<file path="src/rtl/gps_sig_gen.sv">
// gps_sig_gen: synthetic GPS L1 C/A 1-bit I/Q baseband source.
// Generates the C/A code of a selected PRN at a programmable start chip, code
// rate and carrier offset, on an adc_clk strobe every SAMPLE_DIV clocks.
// Optional build macro NAV_DATA_EN adds nav_bit/nav_req and XORs a 20-epoch
// navigation data bit into the code; without it the data bit is constant 0.
module gps_sig_gen #(
  parameter int unsigned SAMPLE_DIV = 2,
  parameter int unsigned ACC_W      = 32
) (
  input  logic             clk,
  input  logic             rst,
  input  logic             gen_start,
  input  logic             gen_stop,
  input  logic [4:0]       sat,
  input  logic [9:0]       init_chip,
  input  logic [ACC_W-1:0] code_fcw,
  input  logic [ACC_W-1:0] carr_fcw,
  input  logic [15:0]      n_epochs,
`ifdef NAV_DATA_EN
  input  logic             nav_bit,
  output logic             nav_req,
`endif
  output logic             adc_clk,
  output logic             i_sample,
  output logic             q_sample,
  output logic             epoch,
  output logic [9:0]       chip_idx,
  output logic             busy,
  output logic             start_err
);

  localparam logic [7:0] DIV_LAST  = 8'(SAMPLE_DIV - 1);
  localparam logic [9:0] LAST_CHIP = 10'd1022;

  typedef enum logic [1:0] {S_IDLE, S_LOAD, S_RUN} state_t;

  state_t           state_q;
  logic [4:0]       sat_q;
  logic [9:0]       init_q;
  logic [ACC_W-1:0] code_fcw_q;
  logic [ACC_W-1:0] carr_fcw_q;
  logic [15:0]      n_ep_q;
  logic [10:1]      g1_q, g2_q;
  logic [9:0]       chip_q;
  logic [ACC_W-1:0] code_acc_q;
  logic [ACC_W-1:0] carr_acc_q;
  logic [7:0]       div_q;
  logic [15:0]      ep_cnt_q;
  logic             done_q;
  logic             adc_q, i_q, q_q, epoch_q, busy_q, start_err_q;

  logic [10:1]      g1_d, g2_d;
  logic [ACC_W-1:0] code_acc_d;
  logic             code_cy;
  logic [3:0]       tap_a, tap_b;
  logic             chip_c, i_d, q_d;
  logic [9:0]       init_clamp;
  logic             nav_data;

`ifdef NAV_DATA_EN
  logic [4:0]       nav_cnt_q;
  logic             nav_data_q;
  logic             nav_req_q;
  assign nav_data = nav_data_q;
  assign nav_req  = nav_req_q;
`else
  assign nav_data = 1'b0;
`endif

  assign adc_clk   = adc_q;
  assign i_sample  = i_q;
  assign q_sample  = q_q;
  assign epoch     = epoch_q;
  assign chip_idx  = chip_q;
  assign busy      = busy_q;
  assign start_err = start_err_q;

  // G2 phase-selector tap pair for the latched PRN
  always_comb begin
    tap_a = 4'd2;
    tap_b = 4'd6;
    case (sat_q)
      5'd1:  begin tap_a = 4'd2; tap_b = 4'd6;  end
      5'd2:  begin tap_a = 4'd3; tap_b = 4'd7;  end
      5'd3:  begin tap_a = 4'd4; tap_b = 4'd8;  end
      5'd4:  begin tap_a = 4'd5; tap_b = 4'd9;  end
      5'd5:  begin tap_a = 4'd1; tap_b = 4'd9;  end
      5'd6:  begin tap_a = 4'd2; tap_b = 4'd10; end
      5'd7:  begin tap_a = 4'd1; tap_b = 4'd8;  end
      5'd8:  begin tap_a = 4'd2; tap_b = 4'd9;  end
      5'd9:  begin tap_a = 4'd3; tap_b = 4'd10; end
      5'd10: begin tap_a = 4'd2; tap_b = 4'd3;  end
      5'd11: begin tap_a = 4'd3; tap_b = 4'd4;  end
      5'd12: begin tap_a = 4'd5; tap_b = 4'd6;  end
      5'd13: begin tap_a = 4'd6; tap_b = 4'd7;  end
      5'd14: begin tap_a = 4'd7; tap_b = 4'd8;  end
      5'd15: begin tap_a = 4'd8; tap_b = 4'd9;  end
      5'd16: begin tap_a = 4'd9; tap_b = 4'd10; end
      5'd17: begin tap_a = 4'd1; tap_b = 4'd4;  end
      5'd18: begin tap_a = 4'd2; tap_b = 4'd5;  end
      5'd19: begin tap_a = 4'd3; tap_b = 4'd6;  end
      5'd20: begin tap_a = 4'd4; tap_b = 4'd7;  end
      5'd21: begin tap_a = 4'd5; tap_b = 4'd8;  end
      5'd22: begin tap_a = 4'd6; tap_b = 4'd9;  end
      5'd23: begin tap_a = 4'd1; tap_b = 4'd3;  end
      5'd24: begin tap_a = 4'd4; tap_b = 4'd6;  end
      5'd25: begin tap_a = 4'd5; tap_b = 4'd7;  end
      5'd26: begin tap_a = 4'd6; tap_b = 4'd8;  end
      5'd27: begin tap_a = 4'd7; tap_b = 4'd9;  end
      5'd28: begin tap_a = 4'd8; tap_b = 4'd10; end
      5'd29: begin tap_a = 4'd1; tap_b = 4'd6;  end
      5'd30: begin tap_a = 4'd2; tap_b = 4'd7;  end
      5'd31: begin tap_a = 4'd3; tap_b = 4'd8;  end
      default: begin tap_a = 4'd2; tap_b = 4'd6; end
    endcase
  end

  // Next LFSR states, code NCO sum/carry, chip and carrier-mixed samples
  always_comb begin
    g1_d = {g1_q[9:1], g1_q[3] ^ g1_q[10]};
    g2_d = {g2_q[9:1], g2_q[2] ^ g2_q[3] ^ g2_q[6] ^ g2_q[8] ^ g2_q[9] ^ g2_q[10]};
    {code_cy, code_acc_d} = {1'b0, code_acc_q} + {1'b0, code_fcw_q};
    chip_c = g1_q[10] ^ g2_q[tap_a] ^ g2_q[tap_b] ^ nav_data;
    i_d    = chip_c ^ carr_acc_q[ACC_W-1] ^ carr_acc_q[ACC_W-2];
    q_d    = chip_c ^ carr_acc_q[ACC_W-1];
    init_clamp = (init_chip > LAST_CHIP) ? LAST_CHIP : init_chip;
  end

  // Control FSM with registered outputs, LFSRs, NCOs and epoch counting
  always_ff @(posedge clk or negedge rst) begin
    if (!rst) begin
      state_q     <= S_IDLE;
      sat_q       <= '0;
      init_q      <= '0;
      code_fcw_q  <= '0;
      carr_fcw_q  <= '0;
      n_ep_q      <= '0;
      g1_q        <= '1;
      g2_q        <= '1;
      chip_q      <= '0;
      code_acc_q  <= '0;
      carr_acc_q  <= '0;
      div_q       <= '0;
      ep_cnt_q    <= '0;
      done_q      <= 1'b0;
      adc_q       <= 1'b0;
      i_q         <= 1'b0;
      q_q         <= 1'b0;
      epoch_q     <= 1'b0;
      busy_q      <= 1'b0;
      start_err_q <= 1'b0;
`ifdef NAV_DATA_EN
      nav_cnt_q   <= '0;
      nav_data_q  <= 1'b0;
      nav_req_q   <= 1'b0;
`endif
    end else begin
      adc_q       <= 1'b0;
      epoch_q     <= 1'b0;
      start_err_q <= 1'b0;
`ifdef NAV_DATA_EN
      nav_req_q   <= 1'b0;
`endif
      case (state_q)
        S_IDLE: begin
          if (gen_start && !gen_stop) begin
            if (sat != 5'd0) begin
              sat_q      <= sat;
              init_q     <= init_clamp;
              code_fcw_q <= code_fcw;
              carr_fcw_q <= carr_fcw;
              n_ep_q     <= n_epochs;
              g1_q       <= '1;
              g2_q       <= '1;
              chip_q     <= '0;
              code_acc_q <= '0;
              carr_acc_q <= '0;
              div_q      <= '0;
              ep_cnt_q   <= '0;
              done_q     <= 1'b0;
              busy_q     <= 1'b1;
              state_q    <= S_LOAD;
`ifdef NAV_DATA_EN
              nav_cnt_q  <= '0;
              nav_data_q <= 1'b0;
`endif
            end else begin
              start_err_q <= 1'b1;
            end
          end
        end
        default: begin
          start_err_q <= gen_start;
          // An explicit stop and completion of the requested epochs share one exit path.
          if (gen_stop || done_q) begin
            state_q <= S_IDLE;
            busy_q  <= 1'b0;
            i_q     <= 1'b0;
            q_q     <= 1'b0;
            chip_q  <= '0;
            done_q  <= 1'b0;
          end else if (state_q == S_LOAD) begin
            if (chip_q == init_q) begin
              state_q <= S_RUN;
              div_q   <= '0;
            end else begin
              g1_q   <= g1_d;
              g2_q   <= g2_d;
              chip_q <= chip_q + 10'd1;
            end
          end else if (div_q == DIV_LAST) begin
            div_q      <= '0;
            adc_q      <= 1'b1;
            i_q        <= i_d;
            q_q        <= q_d;
            carr_acc_q <= carr_acc_q + carr_fcw_q;
            code_acc_q <= code_acc_d;
            if (code_cy) begin
              if (chip_q == LAST_CHIP) begin
                chip_q  <= '0;
                g1_q    <= '1;
                g2_q    <= '1;
                epoch_q <= 1'b1;
                if (n_ep_q != 16'd0) begin
                  ep_cnt_q <= ep_cnt_q + 16'd1;
                  if (ep_cnt_q + 16'd1 == n_ep_q) done_q <= 1'b1;
                end
`ifdef NAV_DATA_EN
                if (nav_cnt_q == 5'd19) begin
                  nav_cnt_q  <= '0;
                  nav_req_q  <= 1'b1;
                  nav_data_q <= nav_bit;
                end else begin
                  nav_cnt_q  <= nav_cnt_q + 5'd1;
                end
`endif
              end else begin
                g1_q   <= g1_d;
                g2_q   <= g2_d;
                chip_q <= chip_q + 10'd1;
              end
            end
          end else begin
            div_q <= div_q + 8'd1;
          end
        end
      endcase
    end
  end

endmodule
</file>
<file path="config.mk">
export PLATFORM = ihp-sg13g2
export DESIGN_NAME = gps_sig_gen
export DESIGN_NICKNAME = d
export VERILOG_FILES = /design/src/rtl/gps_sig_gen.sv
export SDC_FILE = /design/constraint.sdc
export NUM_CORES = 1
export LEC_CHECK = 0
export ABC_CLOCK_PERIOD_IN_PS = 3000
export BUFFER_PORTS_ARGS = -buffer_cell sg13g2_buf_2
export CAP_MARGIN = 20
export CORE_AREA = 22 22 290 293
export CTS_BUF_LIST = sg13g2_buf_8 sg13g2_buf_16
export CTS_CLUSTER_SIZE = 6
export DETAILED_ROUTE_END_ITERATION = 6
export DIE_AREA = 0 0 312 315
export PLACE_DENSITY = 0.66
export SYNTH_ARGS = -nofsm -noshare
export SYNTH_HDL_FRONTEND = slang
export SYNTH_SLANG_ARGS = --single-unit
</file>
<file path="constraint.sdc">
create_clock -name clk -period 3 [get_ports clk]
set_input_delay 0.3 -clock clk [delete_from_list [all_inputs] [get_ports clk]]
set_output_delay 0.3 -clock clk [all_outputs]
set_load 0.01 [all_outputs]
</file>
<file path="ihp-sg13g2_excerpts/config.mk">
# Excerpt of ihp-sg13g2/config.mk
# The design's config.mk overrides what is set with ?=.
export DONT_USE_CELLS += \
sg13g2_lgcp_1 \
sg13g2_sighold \
sg13g2_slgcp_1 \
sg13g2_dfrbp_2
export IO_PLACER_V ?= Metal2
export IO_PLACER_H ?= Metal3
export CORE_MARGIN ?= 17.5
export PLACE_DENSITY ?= 0.65
export MIN_ROUTING_LAYER    ?= Metal2
export MAX_ROUTING_LAYER    ?= Metal5
</file>
<file path="ihp-sg13g2_excerpts/tech.lef">
# Excerpt of ihp-sg13g2/lef/sg13g2_tech.lef
LAYER Metal1
  TYPE ROUTING ;
  DIRECTION HORIZONTAL ;
  PITCH 0.42 ;
  WIDTH 0.16 ;
END Metal1
LAYER Metal2
  TYPE ROUTING ;
  DIRECTION VERTICAL ;
  PITCH 0.48 ;
  WIDTH 0.20 ;
END Metal2
LAYER Metal3
  TYPE ROUTING ;
  DIRECTION HORIZONTAL ;
  PITCH 0.42 ;
  WIDTH 0.20 ;
END Metal3
LAYER Metal4
  TYPE ROUTING ;
  DIRECTION VERTICAL ;
  PITCH 0.48 ;
  WIDTH 0.20 ;
END Metal4
LAYER Metal5
  TYPE ROUTING ;
  DIRECTION HORIZONTAL ;
  PITCH 0.42 ;
  WIDTH 0.20 ;
END Metal5
# Excerpt of ihp-sg13g2/lef/sg13g2_stdcell.lef
SITE CoreSite
  CLASS CORE ;
  SIZE 0.48 BY 3.78 ;
END CoreSite
</file>
<file path="ihp-sg13g2_excerpts/setRC.tcl">
# Excerpt of ihp-sg13g2/setRC.tcl
# Resistance in kohm and capacitance in pF, per um of wire. Final timing uses extracted values instead.
set_layer_rc -layer Metal2 -resistance 2.53519E-03 -capacitance 1.69121E-04
set_layer_rc -layer Metal3 -resistance 1.54329E-03 -capacitance 1.82832E-04
set_layer_rc -layer Metal4 -resistance 6.31424E-04 -capacitance 1.66454E-04
set_layer_rc -layer Metal5 -resistance 6.84051E-04 -capacitance 8.57431E-05
set_wire_rc -signal -resistance 2.07259E-03 -capacitance 1.73072E-04
set_wire_rc -clock -resistance 2.48603E-03 -capacitance 1.44812E-04
</file>
<file path="ihp-sg13g2_excerpts/cells.lib">
/* Excerpt of the cell library that the flow read, with its values unchanged. It holds, for a
   selection of cell families, the type with the most instances after synthesis of the first run.
   Some cells of the worst setup path after layout of the first run are included. Delay tables are
   given for some arcs of that path, cut to the rows and columns near its slews and loads. Of an
   arc's conditions, only those that set its delay on the path are kept. Everything else is left
   out. */
/* ihp-sg13g2/lib/sg13g2_stdcell_typ_1p20V_25C.lib */
library (sg13g2_stdcell_typ_1p20V_25C) {
  delay_model : table_lookup;
  capacitive_load_unit (1,pf);
  leakage_power_unit : "1pW";
  time_unit : "1ns";
  voltage_unit : "1V";
  nom_temperature : 25;
  nom_voltage : 1.2;
  operating_conditions (sg13g2_stdcell_typ_1p20V_25C) {
    process : 1;
    temperature : 25;
    voltage : 1.2;
  }
  lu_table_template (TIMING_DELAY_7x7ds1) {
    variable_1 : input_net_transition;
    variable_2 : total_output_net_capacitance;
  }
  cell (sg13g2_a21o_2) {
    area : 14.5152;
    pin (X) {
      direction : "output";
      function : "((A1*A2)+B1)";
      max_capacitance : 0.6;
      timing () {
        related_pin : "A1";
        timing_sense : positive_unate;
        timing_type : combinational;
        when : "!B1";
        cell_rise (TIMING_DELAY_7x7ds1) {
          index_1 ("0.0966, 0.174, 0.3294");
          index_2 ("0.001, 0.0468");
          values ( \
            "0.124011, 0.201969", \
            "0.15128, 0.230672", \
            "0.191153, 0.274413" \
          );
        }
      }
    }
    pin (A1) {
      direction : "input";
      capacitance : 0.00289873;
    }
    pin (A2) {
      direction : "input";
      capacitance : 0.00289238;
    }
    pin (B1) {
      direction : "input";
      capacitance : 0.00274853;
    }
  }
  cell (sg13g2_and3_2) {
    area : 12.7008;
    pin (X) {
      direction : "output";
      function : "(A*B*C)";
      max_capacitance : 0.6;
      timing () {
        related_pin : "B";
        timing_sense : positive_unate;
        timing_type : combinational;
        cell_fall (TIMING_DELAY_7x7ds1) {
          index_1 ("0.0186, 0.0966, 0.174");
          index_2 ("0.001, 0.0468, 0.078");
          values ( \
            "0.078297, 0.144475, 0.180176", \
            "0.118345, 0.185315, 0.221206", \
            "0.146979, 0.216022, 0.252132" \
          );
        }
      }
    }
    pin (A) {
      direction : "input";
      capacitance : 0.00255446;
    }
    pin (B) {
      direction : "input";
      capacitance : 0.00252396;
    }
    pin (C) {
      direction : "input";
      capacitance : 0.00252784;
    }
  }
  cell (sg13g2_buf_1) {
    area : 7.2576;
    cell_leakage_power : 110.317;
    pin (X) {
      direction : "output";
      function : "A";
      max_capacitance : 0.3;
    }
    pin (A) {
      direction : "input";
      capacitance : 0.00226339;
    }
  }
  cell (sg13g2_dfrbpq_1) {
    area : 48.9888;
    cell_leakage_power : 510.516;
    pin (Q) {
      direction : "output";
      function : "IQ";
      max_capacitance : 0.3;
      timing () {
        related_pin : "CLK";
        timing_sense : non_unate;
        timing_type : rising_edge;
        cell_fall (TIMING_DELAY_7x7ds1) {
          index_1 ("0.0186, 0.0966, 0.174");
          index_2 ("0.0234, 0.039, 0.0648");
          values ( \
            "0.209118, 0.243731, 0.300859", \
            "0.246853, 0.281603, 0.338701", \
            "0.272107, 0.306819, 0.363899" \
          );
        }
      }
    }
    pin (CLK) {
      direction : "input";
      capacitance : 0.00276968;
    }
    pin (D) {
      direction : "input";
      capacitance : 0.00141962;
    }
    pin (RESET_B) {
      direction : "input";
      capacitance : 0.00508666;
    }
    ff (IQ,IQN) {
      clear : "RESET_B'";
      clocked_on : "CLK";
      next_state : "D";
    }
  }
  cell (sg13g2_nor4_1) {
    area : 10.8864;
    pin (Y) {
      direction : "output";
      function : "!(A+B+C+D)";
      max_capacitance : 0.3;
      timing () {
        related_pin : "B";
        timing_sense : negative_unate;
        timing_type : combinational;
        cell_fall (TIMING_DELAY_7x7ds1) {
          index_1 ("0.0966, 0.174");
          index_2 ("0.001, 0.0234, 0.039");
          values ( \
            "0.0628627, 0.130771, 0.167919", \
            "0.0823981, 0.167724, 0.210465" \
          );
        }
      }
    }
    pin (A) {
      direction : "input";
      capacitance : 0.00298675;
    }
    pin (B) {
      direction : "input";
      capacitance : 0.003003;
    }
    pin (C) {
      direction : "input";
      capacitance : 0.00297233;
    }
    pin (D) {
      direction : "input";
      capacitance : 0.00283259;
    }
  }
  cell (sg13g2_o21ai_1) {
    area : 9.072;
    cell_leakage_power : 126.64;
    pin (Y) {
      direction : "output";
      function : "!((A1+A2)*B1)";
      max_capacitance : 0.3;
    }
    pin (A1) {
      direction : "input";
      capacitance : 0.00337155;
    }
    pin (A2) {
      direction : "input";
      capacitance : 0.0033406;
    }
    pin (B1) {
      direction : "input";
      capacitance : 0.00320963;
    }
  }
  cell (sg13g2_or4_1) {
    area : 14.5152;
    pin (X) {
      direction : "output";
      function : "(A+B+C+D)";
      max_capacitance : 0.3;
      timing () {
        related_pin : "B";
        timing_sense : positive_unate;
        timing_type : combinational;
        cell_fall (TIMING_DELAY_7x7ds1) {
          index_1 ("0.0186, 0.0966, 0.174");
          index_2 ("0.001, 0.0234");
          values ( \
            "0.181325, 0.268258", \
            "0.207851, 0.294941", \
            "0.227657, 0.315357" \
          );
        }
      }
    }
    pin (A) {
      direction : "input";
      capacitance : 0.00258785;
    }
    pin (B) {
      direction : "input";
      capacitance : 0.00249715;
    }
    pin (C) {
      direction : "input";
      capacitance : 0.00246439;
    }
    pin (D) {
      direction : "input";
      capacitance : 0.00238229;
    }
  }
}
</file>
* Word-level counts from Yosys, hierarchy flattened *
Memories as Yosys holds them, arrays and structs flattened.
Cells that the tools add are included.

operators by class
  bitwise operators = 11
  $add $sub $neg = 5
  muxes and demuxes = 95
  $lt $le $gt $ge = 3
  reduce and logical (&&, ||, !) cells = 33
  equal/unequal tests = 14

operator list
  kind                   count
  $mux 32                10
  $mux 10                26
  $mux 16                9
  $mux 8                 7
  $mux 1                 35
  $add 32x32->33         1
  $add 32x32->32         1
  $reduce_bool 3->1      9
  $add 16x1->16 const B  1
  $eq 16x16->1           1
  $reduce_and 8->1       2
  $reduce_bool 16->1     1
  $mux 2                 6
  $reduce_bool 2->1      6
  $add 10x1->10 const B  1
  $eq 10x10->1           1
  $eq 10x10->1 const B   1
  $gt 10x10->1 const B   1
  $lt 4x5->1 const B     2
  $reduce_and 5->1       2
  $xor 1x1->1            10
  $reduce_and 3->1       3
  $add 8x1->8 const B    1
  $bmux 1 s4             2
  other kinds (16)       22

word-level totals
  memory bits (read-only) = 256
  memories = 1
  register bits after elaboration = 222
  logic and storage cells = 182
  output and inout bits = 16
  input bits = 99

memories
  memory           words  bits a word  read ports  clocked after memory_dff  write ports  RTL line  RTL
  (no name shown)  32     8            1           0                         0            82        case (sat_q)

* Depth between registers and ports, before layout *
Gate-level depths: netlist of the first run.

  word-level depth = 11
  gate-level depth with buffers = 17
  mapped depth without buffers = 12

* Worst setup path after synthesis of the first run *
No wires, ideal clock.

  path type = reg-to-reg
  start point = register code_fcw_q[18]
  end point = register ep_cnt_q[14]
  slack = 808 ps
  stages on the path, launching flop included = 16
  data required time = 2,879 ps
  path buffers = 3
  arrival time = 2,070 ps
  clock period less this slack = 2,192 ps
  setup time = 121 ps
  cells stage by stage = dfrbpq_1 > buf_4 > or2_1 > buf_2 > and3_2 > nor4_1 > nor4_1 > or4_1 > a221oi_1 > a21o_2 > a221oi_1 > nor4_2 > or2_1 > buf_8 > mux2_1 > nand2b_1

between the ends
  word-level cells in the longest chain between the ends = 3

ends and longest elaborated chain
  what                         RTL line  RTL
  start, declared              40        logic [ACC_W-1:0] code_fcw_q;
  start signal, assigned       170       code_fcw_q <= code_fcw;
  $add 32x32->33               122       {code_cy, code_acc_d} = {1'b0, code_acc_q} + {1'b0, code_fcw_q};
  $reduce_bool 2->1 (no line)  -
  $reduce_and 8->1 (no line)   -
  end signal, assigned         225       ep_cnt_q <= ep_cnt_q + 16'd1;
  end, declared                48        logic [15:0] ep_cnt_q;

Every way passes these cells.
A chain may end at the register's enable or synchronous reset.

* Worst setup path after layout of the first run *
  start point = register code_fcw_q[18]
  end point = register ep_cnt_q[10]

The elaborated chain is that of the path after synthesis.

* Use of the excerpt's cells after synthesis of the first run *
cells by type
  cell              count  area of all instances (µm²)
  dfrbpq_1          222    10,875.5
  buf_1             213    1,545.9
  o21ai_1           208    1,887.0
  nor4_1            25     272.2
  or4_1             13     188.7
  a21o_2            1      14.5
  and3_2            1      12.7
  other types (29)  1,180  12,236.7
  all cells         1,863  27,033.2

* Worst setup path after layout of the first run, arc by arc *
Extracted parasitics: loads include the wires, and delays are computed at the effective capacitance, not at the whole load.

launch
  path type = reg-to-reg
  launch clock arrival = 0.3116 ns

arc by arc
  cell      timing arc  transitions  input wire delay (ns)  slew at the input (ns)  load (pF)  arc delay (ns)
  dfrbpq_1  CLK->Q      rise->fall   0.0000                 0.0242                  0.0252     0.2156
  or2_1     A->X        fall->fall   0.0003                 0.0830                  0.0140     0.1549
  and3_2    B->X        fall->fall   0.0000                 0.0600                  0.0073     0.1087
  nor4_1    C->Y        fall->rise   0.0000                 0.0288                  0.0046     0.1432
  nor4_1    B->Y        rise->fall   0.0000                 0.1378                  0.0083     0.0984
  or4_1     B->X        fall->fall   0.0001                 0.0635                  0.0059     0.2154
  a221oi_1  A1->Y       fall->rise   0.0001                 0.0496                  0.0211     0.2989
  a21o_2    A1->X       rise->rise   0.0005                 0.3187                  0.0138     0.2115
  a221oi_1  A2->Y       rise->fall   0.0001                 0.0529                  0.0126     0.1225
  nor4_2    B->Y        fall->rise   0.0002                 0.1180                  0.0214     0.2601
  or2_1     A->X        rise->rise   0.0002                 0.2352                  0.0309     0.2199
  buf_2     A->X        rise->rise   0.0004                 0.1318                  0.0256     0.1430
  buf_1     A->X        rise->rise   0.0003                 0.0643                  0.0332     0.1621
  or4_1     C->X        rise->rise   0.0007                 0.1408                  0.0043     0.1278
  nand3_1   A->Y        rise->fall   0.0000                 0.0335                  0.0035     0.0644

at the end point
  arrival time = 2.8609 ns
  data required time = 3.1851 ns
  slack = 0.3242 ns

==> results.sh, run 1 <==
export IMPL_hp_class="in -> reg"
export IMPL_dp_hpwl_um=40330
export IMPL_setup_tns_ps=0
export IMPL_routedWlPerCell_um=27.28
export IMPL_io_pins=115
export IMPL_area_growth_pct=8.007
export IMPL_synth_xor_area_share_pct=5.638
export IMPL_routed_wl_um=52650
export IMPL_grt_pass1_vias=12500
export IMPL_worst_setup_path_start_kind="flop"
export IMPL_drc=0
export IMPL_drv_slew=0
export IMPL_netlist_area_leader_share_pct=40.23
export IMPL_slowest_delay_ps=300
export IMPL_vias_per_cell=6.618
export IMPL_cts_resized=0
export IMPL_cts_max_level=3
export IMPL_synth_warnings=1
export IMPL_antenna_found_initial=0
export IMPL_tapCellCount=0
export IMPL_fanout_violations=0
export IMPL_cp_required_ps=3190
export IMPL_worstMarginPinSlew_ps=586.1
export IMPL_drt_metal2_wl_um=28050
export IMPL_rows=71
export IMPL_metal4_length_um=1142
export IMPL_period_share_pct=89.19
export IMPL_drt_iter0_drc=644
export IMPL_ys_seq_area_share_pct=40.23
export IMPL_cts_buffer_depth=3
export IMPL_placed_area_sq_um=27130
export IMPL_max_slew_margin_pct=76.62
export IMPL_drtAntennaViolNets=0
export IMPL_crit_fanout=8
export IMPL_start_util_pct=37.61
export IMPL_root_buffer="buf_8"
export IMPL_syn_cell_area_sq_um=27030
export IMPL_yosys_area_top_type="dfrbpq_1"
export IMPL_pre_cts_ws_ps=173.7
export IMPL_n_antenna_cell=0
export IMPL_timing_final_ws_setup_ps=324.2
export IMPL_coreArea_sq_um=71880
export IMPL_syn_nets=1962
export IMPL_finalHoldViolCount=0
export IMPL_cp_cell_sequence="or2_1 > and3_2 > nor4_1 > nor4_1 > or4_1 > a221oi_1 > a21o_2 > a221oi_1 > nor4_2 > or2_1 > buf_2 > buf_1 > or4_1 > nand3_1"
export IMPL_grt_start_max_net_pins=9
export IMPL_clock_skew_ps=10.41
export IMPL_die_w_um=312
export IMPL_finalSetupViolCount=0
export IMPL_synth_seq_cells=222
export IMPL_drive_gt1_share_pct=9.585
export IMPL_final_nets=2028
export IMPL_p_leak_uw=2.818
export IMPL_status="finished, final reports clean"
export IMPL_worstHoldPathCells=3
export IMPL_multi_input_area_sq_um=13620
export IMPL_gp_congestion=0.5072
export IMPL_grt_pass1_wl_um=82880
export IMPL_drt_pass1_iterations=5
export IMPL_synth_compound_area_share_pct=16.49
export IMPL_rsz0062_at_grt="false"
export IMPL_clkSinkCount=222
export IMPL_routed_top_layer="Metal5"
export IMPL_synthSimpleGateAreaFrac_pct=22.27
export IMPL_vias=12770
export IMPL_crit_path_end_kind="flop"
export IMPL_peakVddDrop_uv=6605
export IMPL_cap_viol_max_count=0
export IMPL_synthDistinctLibCells=36
export IMPL_muxShareOfSynthArea_pct=5.994
export IMPL_syn_inst=1863
export IMPL_critical_path_class="reg -> reg"
export IMPL_pwr_density_cell_nw_per_um2=426.0
export IMPL_tritoncts="built"
export IMPL_die_area_sq_um=98280
export IMPL_final_area_sq_um=29200
export IMPL_reg2reg_depth=14
export IMPL_grt_overflow_total=0
export IMPL_synth_comb_area_leader="simple AND/OR/NAND/NOR gates"
export IMPL_fin_crit_ps=2676
export IMPL_portBuffers=114
export IMPL_max_freq_mhz=373.7
export IMPL_synth_area_per_cell_sq_um=14.51
export IMPL_grtUsageTotal_pct=6.947
export IMPL_numCtsBuffers=46
export IMPL_synth_area_leaders="dfrbpq_1 (40%), o21ai_1 (7.0%), buf_1 (5.7%), mux2_1 (5.6%), nand2_1 (5.0%)"
export IMPL_power_total_uw=12440
export IMPL_clk_pin_slew_ps=20
export IMPL_metal3_wirelength_um=23450
export IMPL_clock_latency_ps=320
export IMPL_cp_arrival_ps=2860
export IMPL_register_area_sq_um=10880
export IMPL_num_fill_cells=4458
export IMPL_die_y_um=315
export IMPL_cpMaxStageDelayCell="a221oi_1"
==> cell families (layout without fill, tap and decap cells) <==
| kind of cell | count (synthesis) | in the layout |
|---|---|---|
| buf+inv | 340 | 407 |
| mux | 86 | 86 |
| flops | 222 | 222 |
| xor+xnor | 105 | 105 |
| compound gates | 438 | 438 |
| simple gates | 672 | 672 |
==> cells in the mapped netlist <==
master,count
dfrbpq_1,222
or4_1,13
nand2_1,187
buf_1,213
nor2_1,110
nor3_2,2
a21o_2,1
nand2b_1,24
nor4_1,25
and3_1,13
nor3_1,56
a221oi_1,28
buf_8,7
a22oi_1,37
nor2b_1,11
and2_1,50
or2_1,27
nor4_2,5
nand3b_1,13
and4_1,4
a21o_1,69
o21ai_1,208
buf_2,21
buf_4,6
mux4_1,3
buf_16,1
and3_2,1
xor2_1,41
inv_1,92
a21oi_1,93
nand3_1,74
or3_1,25
xnor2_1,64
mux2_1,83
nand4_1,32
a21oi_2,2
==> worst paths after layout <==
kind                                               to  slack (ps)                        from
setup / recovery             ep_cnt_q[10]$_DFFE_PN0P_         320  code_fcw_q[18]$_DFFE_PN0P_
hold / removal                    start_err$_DFF_PN0_         150                   gen_start
setup reg to reg             ep_cnt_q[10]$_DFFE_PN0P_         320  code_fcw_q[18]$_DFFE_PN0P_
hold reg to reg                   g1_q[8]$_DFFE_PN1P_         280         g1_q[7]$_DFFE_PN1P_
max in group asynchronous  code_fcw_q[20]$_DFFE_PN0P_        1930                         rst
min in group asynchronous   carr_fcw_q[4]$_DFFE_PN0P_         380                         rst
==> state kept, by name (all words and copies together) (netlist names) <==
| signal | flops |
|---|---|
| g2_q | 10 |
| sat_q | 5 |
| code_fcw_q | 32 |
| chip_idx | 10 |
| done_q | 1 |
| n_ep_q | 16 |
| epoch | 1 |
| state_q | 2 |
| carr_fcw_q | 32 |
| code_acc_q | 32 |
| busy | 1 |
| start_err | 1 |
| div_q | 8 |
| g1_q | 10 |
| q_sample | 1 |
| i_sample | 1 |
| adc_clk | 1 |
| carr_acc_q | 32 |
| init_q | 10 |
| ep_cnt_q | 16 |
==> power by group <==
group          total [uW]  switching (uW)  internal, uW
Sequential           5770             652          5120
Clock                3160            1010          2150
Combinational        3500            1830          1670
Total               12400            3490          8940
==> cell usage in the layout (no fill, tap or decap), types with 69 or more instances in the layout <==
master	n
nor2_1	110
mux2_1	83
a21o_1	69
dfrbpq_1	222
buf_2	124
inv_1	92
nand2_1	187
buf_1	141
a21oi_1	93
o21ai_1	208
nand3_1	74
==> through the flow <==
step                      instances  hold slack [ps]  util, %
after CTS                      1925            99.63    40.56
after detailed placement       1876            277.6    37.75
after global routing           1930            97.01    40.62
after global placement         1876            271.7    37.75
after floorplan                1863            266.7        -
final                          1930            145.8    40.62
==> routing by layer <==
layer	up-vias	track usage [%]
Metal1	6647	-
Metal2	5893	17.29
Metal3	231	11.06
Metal4	2	0.1141
Metal5	-	0
==> timing repair <==
| item | in CTS | in global routing |
|---|---|---|
| hold buffers | 0 | 0 |
| setup buffers | 0 | 5 |
| setup endpoints to repair | 0 | 6 |
==> final cells by class <==
class	count	area share, %
clock buffers	49	6.941
multi-input cells	1301	46.66
inverters	92	1.715
flip-flops and latches	222	37.25
repair buffers	266	7.438
==> critical path: cells and delay by family, from the launching register on <==
kind,cells,cell delay (ps)
compound gates,3,630
buf+inv,2,300
simple gates,9,1390
flops,1,220
(Power assumes the default switching activity.)
==> run 2, diff against run 1 <==
CORE_AREA = 22 22 245 248   (was 22 22 290 293)
DIE_AREA = 0 0 267 270   (was 0 0 312 315)
PLACE_DENSITY = 0.86   (was 0.66)
SETUP_SLACK_MARGIN = 0.5   (was not set)
==> run 2 against run 1 <==
Net effect:
- global-route usage grew 2.6 points
- clock skew grew 1.9 ps
- register-to-register slack gained 250 ps
- wire length grew 2.5%
- design area grew 0.96%
- non-clock buffer count grew 25
- via count grew 5.5%
- count of clock-buffer cells in the layout is the same
- cell count grew 1.3%
- critical path type unchanged
- critical endpoint is now ep_cnt_q[8]$_DFFE_PN0P_
- largest power group unchanged
==> results.sh, run 2 (synthesized netlist as in run 1, its figures left out) <==
export IMPL_slowest_delay_ps=260
export IMPL_crit_fanout=8
export IMPL_grt_pass1_wl_um=84210
export IMPL_cts_max_level=3
export IMPL_final_cell_mix="dfrbpq_1 (214), o21ai_1 (208), nand2_1 (187)"
export IMPL_reg2reg_setup_slack_ps=570
export IMPL_crit_path_end_kind="flop"
export IMPL_tritoncts="built"
export IMPL_rsz0062_at_grt="false"
export IMPL_clk_pin_slew_ps=20
export IMPL_period_share_pct=80.95
export IMPL_cp_required_ps=3180
export IMPL_clkSinkCount=222
export IMPL_grt_use_metal2_pct=25.13
export IMPL_grt_pass1_vias=12690
export IMPL_vias_per_cell=6.894
export IMPL_use_metal4_pct=0.3980
export IMPL_peakVddDrop_uv=6942
export IMPL_cpMaxStageDelayCell="dfrbpq_1"
export IMPL_coreArea_sq_um=49670
export IMPL_hold_ws_ps=151.7
export IMPL_rr_endpoint="ep_cnt_q[8]$_DFFE_PN0P_"
export IMPL_final_area_sq_um=29480
export IMPL_drive_gt1_share_pct=10.74
export IMPL_die_y_um=270
export IMPL_antenna_found_initial=0
export IMPL_grt_overflow_total=0
export IMPL_die_w_um=267
export IMPL_fanout_violations=0
export IMPL_p_leak_uw=1.457
export IMPL_holdBufCountCts=0
export IMPL_tapCellCount=0
export IMPL_vias=13480
export IMPL_pwr_density_cell_nw_per_um2=424.5
export IMPL_reg2reg_depth=16
export IMPL_grt_use_metal3_pct=13.90
export IMPL_io_pins=115
export IMPL_critical_path_class="reg -> reg"
export IMPL_timing_final_ws_setup_ps=571.5
export IMPL_rows=59
export IMPL_grtUsageTotal_pct=9.525
export IMPL_finalSetupViolCount=0
export IMPL_final_nets=2053
export IMPL_drv_slew=0
export IMPL_cp_arrival_ps=2610
export IMPL_top_usage_layer="Metal2"
export IMPL_portBuffers=114
export IMPL_critPathBufInv=4
export IMPL_cts_buffer_depth=3
export IMPL_placed_area_sq_um=27090
export IMPL_max_freq_mhz=411.8
export IMPL_area_growth_pct=9.047
export IMPL_layout_cells_non_filler=1955
export IMPL_crit_start="code_fcw_q[10]$_DFFE_PN0P_"
export IMPL_routedWlPerCell_um=27.61
export IMPL_r2r_start="code_fcw_q[10]$_DFFE_PN0P_"
export IMPL_drc=0
export IMPL_clock_skew_ps=12.32
export IMPL_clock_latency_ps=310
export IMPL_cp_common_cell="nor4_2"
export IMPL_pre_cts_ws_ps=173.3
export IMPL_drt_pass1_iterations=5
export IMPL_n_antenna_cell=0
export IMPL_fin_crit_ps=2429
export IMPL_grt_start_max_net_pins=9
export IMPL_drt_iter0_drc=966
export IMPL_setup_tns_ps=0
export IMPL_critical_path_depth=16
export IMPL_cp_top_family="simple AND/OR/NAND/NOR gates"
export IMPL_routed_wl_um=53980
export IMPL_max_slew_margin_pct=77.21
export IMPL_final_common_cell="dfrbpq_1"
export IMPL_gp_congestion=0.5257
export IMPL_worstHoldPathCells=3
export IMPL_worst_setup_path_start_kind="flop"
export IMPL_cp_cell_sequence="xnor2_1 > nor4_2 > buf_1 > nand4_1 > o21ai_1 > or3_1 > a221oi_1 > buf_2 > a21o_2 > a221oi_1 > nor4_2 > buf_4 > nor4_2 > buf_2 > a21oi_2 > or3_1"
export IMPL_drtAntennaViolNets=0
export IMPL_dp_hpwl_um=40430
export IMPL_min_from="code_fcw[13]"
export IMPL_worstHoldEndpoint="code_fcw_q[13]$_DFFE_PN0P_"
export IMPL_hp_class="in -> reg"
export IMPL_cap_viol_max_count=0
export IMPL_finalHoldViolCount=0
export IMPL_root_buffer="buf_8"
export IMPL_status="finished, final reports clean"
export IMPL_worstMarginPinSlew_ps=571.4
export IMPL_die_area_sq_um=72090
export IMPL_start_util_pct=54.43
export IMPL_dp_cells=1874
export IMPL_numCtsBuffers=46
==> run 2: cell type report <==
| class | count | area, sq um |
|---|---|---|
| clock buffers | 49 | 2027 |
| fillers | 2528 | 20190 |
| inverters | 92 | 500.8 |
| multi-input cells | 1301 | 13670 |
| flip-flops and latches | 222 | 10890 |
| repair buffers | 291 | 2390 |
==> run 2: repair_timing <==
action	CTS	global route
gates resized for setup	0	29
pin swaps	6	16
setup endpoints to repair	52	48
setup buffers	10	22
==> run 2: worst max-delay path by stage <==
stage / to / slack [ps]
after floorplan: ep_cnt_q[14]$_DFFE_PN0P_ / 810
after global placement: g2_q[3]$_DFFE_PN1P_ / 370
after detailed placement: g2_q[7]$_DFFE_PN1P_ / 170
after CTS: g2_q[7]$_DFFE_PN1P_ / 510
after global routing: ep_cnt_q[8]$_DFFE_PN0P_ / 460
final: ep_cnt_q[8]$_DFFE_PN0P_ / 570
==> run 2: stage by stage <==
step	utilization [%]	power, uW
2_1_floorplan	-	8570
3_3_place_gp	54.55	9067
3_5_place_dp	54.55	9261
4_1_cts	58.80	12440
5_1_grt	59.35	13060
6_report	59.35	12510
==> run 2: where the power goes <==
part | switching (uW) | internal (uW)
Combinational | 1910 | 1670
Sequential | 662 | 5130
Clock | 991 | 2150
==> run 2: worst reg2reg max path, stage by stage (launching register included) <==
cell and delay [ps]:
dfrbpq_1 260, xnor2_1 140, nor4_2 160, buf_1 130, nand4_1 140, o21ai_1 120
or3_1 160, a221oi_1 80, buf_2 110, a21o_2 150, a221oi_1 230, nor4_2 90
buf_4 100, nor4_2 90, buf_2 150, a21oi_2 70, or3_1 150
==> run 2: layer usage <==
layer | wire length, um | up-vias | part of all wire (%)
Metal5 | 1 | - | 0.0019
Metal2 | 29110 | 6262 | 54
Metal1 | - | 6703 | -
Metal3 | 22180 | 511 | 41
Metal4 | 2685 | 2 | 5.0
==> run 3, diff against run 2 <==
ABC_CLOCK_PERIOD_IN_PS = 2009   (was 3000)
PLACE_DENSITY = 0.89   (was 0.86)
clock period = 2.01 ns   (was 3 ns; I/O delays follow)
==> run 3 against run 2 <==
Net effect:
- the flow now finishes with violations (negative setup slack)
- global-route usage up 1.8 points
- cell count rose by 19%
- sequential power rose by 46%
- first-iteration DRC count grew 66%
- largest cell class unchanged
==> results.sh, run 3 (synthesized netlist as in run 1, its figures left out) <==
export IMPL_worst_setup_path_start_kind="flop"
export IMPL_max_slew_margin_pct=87.17
export IMPL_cp_common_cell="buf_1"
export IMPL_grt_use_metal2_pct=30.96
export IMPL_area_growth_pct=26.05
export IMPL_cap_viol_max_count=0
export IMPL_drc=0
export IMPL_coreArea_sq_um=49670
export IMPL_critical_path_class="reg -> reg"
export IMPL_dp_cells=2105
export IMPL_routed_wl_um=67540
export IMPL_rsz0062_at_grt="true"
export IMPL_num_fill_cells=2091
export IMPL_grt_use_metal3_pct=15.17
export IMPL_die_y_um=270
export IMPL_cp_required_ps=2170
export IMPL_portBuffers=114
export IMPL_reg2reg_setup_slack_ps=-540
export IMPL_numCtsBuffers=46
export IMPL_vias=16030
export IMPL_crit_path_end_kind="flop"
export IMPL_cts_max_level=3
export IMPL_period_share_pct=126.9
export IMPL_finalHoldViolCount=0
export IMPL_grt_start_max_net_pins=9
export IMPL_die_area_sq_um=72090
export IMPL_die_w_um=267
export IMPL_tapCellCount=0
export IMPL_rr_endpoint="code_acc_q[2]$_DFFE_PN0P_"
export IMPL_routedWlPerCell_um=29.09
export IMPL_drt_iter0_drc=1600
export IMPL_clkSinkCount=222
export IMPL_status="finished, violations left"
export IMPL_top_usage_layer="Metal2"
export IMPL_n_antenna_cell=0
export IMPL_clock_skew_ps=10.47
export IMPL_clk_pin_slew_ps=20
export IMPL_grt_overflow_total=0
export IMPL_cts_buffer_depth=3
export IMPL_pre_cts_ws_ps=-466.0
export IMPL_cpMaxStageDelayCell="dfrbpq_2"
export IMPL_rows=59
export IMPL_pwr_density_cell_nw_per_um2=598.5
export IMPL_hp_class="in -> reg"
export IMPL_max_freq_mhz=392.1
export IMPL_register_area_sq_um=10920
export IMPL_fin_crit_ps=2550
export IMPL_crit_fanout=3
export IMPL_vias_per_cell=6.904
export IMPL_layout_cells_non_filler=2322
export IMPL_worstHoldEndpoint="code_fcw_q[13]$_DFFE_PN0P_"
export IMPL_tritoncts="built"
export IMPL_finalSetupViolCount=81
export IMPL_dp_hpwl_um=43990
export IMPL_io_pins=115
export IMPL_grtUsageTotal_pct=11.31
export IMPL_antenna_found_initial=0
export IMPL_peakVddDrop_uv=10480
export IMPL_timing_final_ws_setup_ps=-540.3
export IMPL_multi_input_area_sq_um=14200
export IMPL_worstHoldPathCells=3
export IMPL_cp_arrival_ps=2710
export IMPL_fanout_violations=0
export IMPL_use_metal4_pct=1.073
export IMPL_reg2reg_depth=31
export IMPL_root_buffer="buf_8"
export IMPL_drtAntennaViolNets=0
export IMPL_min_from="code_fcw[13]"
export IMPL_gp_congestion=0.5197
export IMPL_final_cell_mix="buf_1 (406), o21ai_1 (208), dfrbpq_1 (198)"
export IMPL_drv_slew=0
export IMPL_drt_pass1_iterations=7
export IMPL_drive_gt1_share_pct=19.04
export IMPL_grt_pass1_wl_um=98780
export IMPL_final_nets=2420
export IMPL_violations="negative setup slack"
export IMPL_p_leak_uw=1.281
export IMPL_final_util_pct=68.61
export IMPL_r2r_start="code_acc_q[0]$_DFFE_PN0P_"
export IMPL_worstMarginPinSlew_ps=321.7
export IMPL_clock_latency_ps=310
export IMPL_grt_pass1_vias=14610
export IMPL_start_util_pct=54.43
export IMPL_final_common_cell="buf_1"
export IMPL_slowest_delay_ps=190
## run 3: changes by cell type in the layout (fill, tap and decap cells not counted), moves of 16 or more
cell      before  now
a21oi_1       91   61
a21oi_2        4   34
buf_1        158  406
buf_2        128  186
buf_8         10   47
dfrbpq_1     214  198
dfrbpq_2       8   24
nand2_1      187  169
nand2_2        0   18
nor3_1        56   39
nor3_2         2   19
## run 3: critical path, delay by kind of cell (launching register included)
| kind | cells | cell delay [ps] |
|---|---|---|
| and+or+nand+nor | 1 | 50 |
| xor gates and xnor gates | 1 | 110 |
| DFF | 1 | 190 |
| buffers and inverters | 26 | 1800 |
| AOI/OAI and AO/OA | 3 | 270 |
## run 3: layer usage
metal | routed length (um) | vias to the layer above | part of all wire (%)
Metal5 | 91 | - | 0.13
Metal4 | 7481 | 21 | 11
Metal3 | 25500 | 1156 | 38
Metal2 | 34470 | 7414 | 51
Metal1 | - | 7441 | -
## run 3: how the worst max path moves through the flow
| stage | depth (start not counted) | endpoint | from |
|---|---|---|---|
| finish | 31 | code_acc_q[2]$_DFFE_PN0P_ | code_acc_q[0]$_DFFE_PN0P_ |
| global placement | 14 | ep_cnt_q[11]$_DFFE_PN0P_ | code_fcw_q[0]$_DFFE_PN0P_ |
| CTS | 15 | ep_cnt_q[3]$_DFFE_PN0P_ | code_acc_q[10]$_DFFE_PN0P_ |
| global route | 31 | code_acc_q[2]$_DFFE_PN0P_ | code_acc_q[0]$_DFFE_PN0P_ |
| detailed placement | 14 | ep_cnt_q[9]$_DFFE_PN0P_ | code_fcw_q[0]$_DFFE_PN0P_ |
| floorplan | 15 | ep_cnt_q[14]$_DFFE_PN0P_ | code_fcw_q[18]$_DFFE_PN0P_ |
## run 3: repair_timing
action	4_1_cts	5_1_grt
hold buffers	0	0
setup buffers	119	49
cloned	0	0
pin swaps	140	102
setup endpoints to repair	121	154
gates resized for setup	148	91
## run 3: per-stage QoR
| stage | hold WS (ps) | total power (uW) | cell area [sq um] | TNS [ps] |
|---|---|---|---|---|
| 2_1_floorplan | 270.6 | 13050 | 27520 | -1321 |
| 3_3_place_gp | 277.5 | 14180 | 29220 | -11610 |
| 3_5_place_dp | 285.6 | 14520 | 29220 | -19420 |
| 4_1_cts | 30.90 | 19750 | 33100 | -12560 |
| 5_1_grt | 29.04 | 21170 | 34080 | -36160 |
| 6_report | 57.36 | 20390 | 34080 | -24650 |
## run 3: final cells by class
cell class / instances / area share [%]
sequential: 222 / 32.04
multi-input combinational: 1301 / 41.67
timing repair buffer: 658 / 18.78
inverter: 92 / 1.560
clock buffer: 49 / 5.947
## run 3: power by group
part	total [uW]	internal (uW)	switching, uW
sequential	8470	7660	802
clock	4710	3200	1500
combinational	7220	3430	3790
total	20400	14300	6090
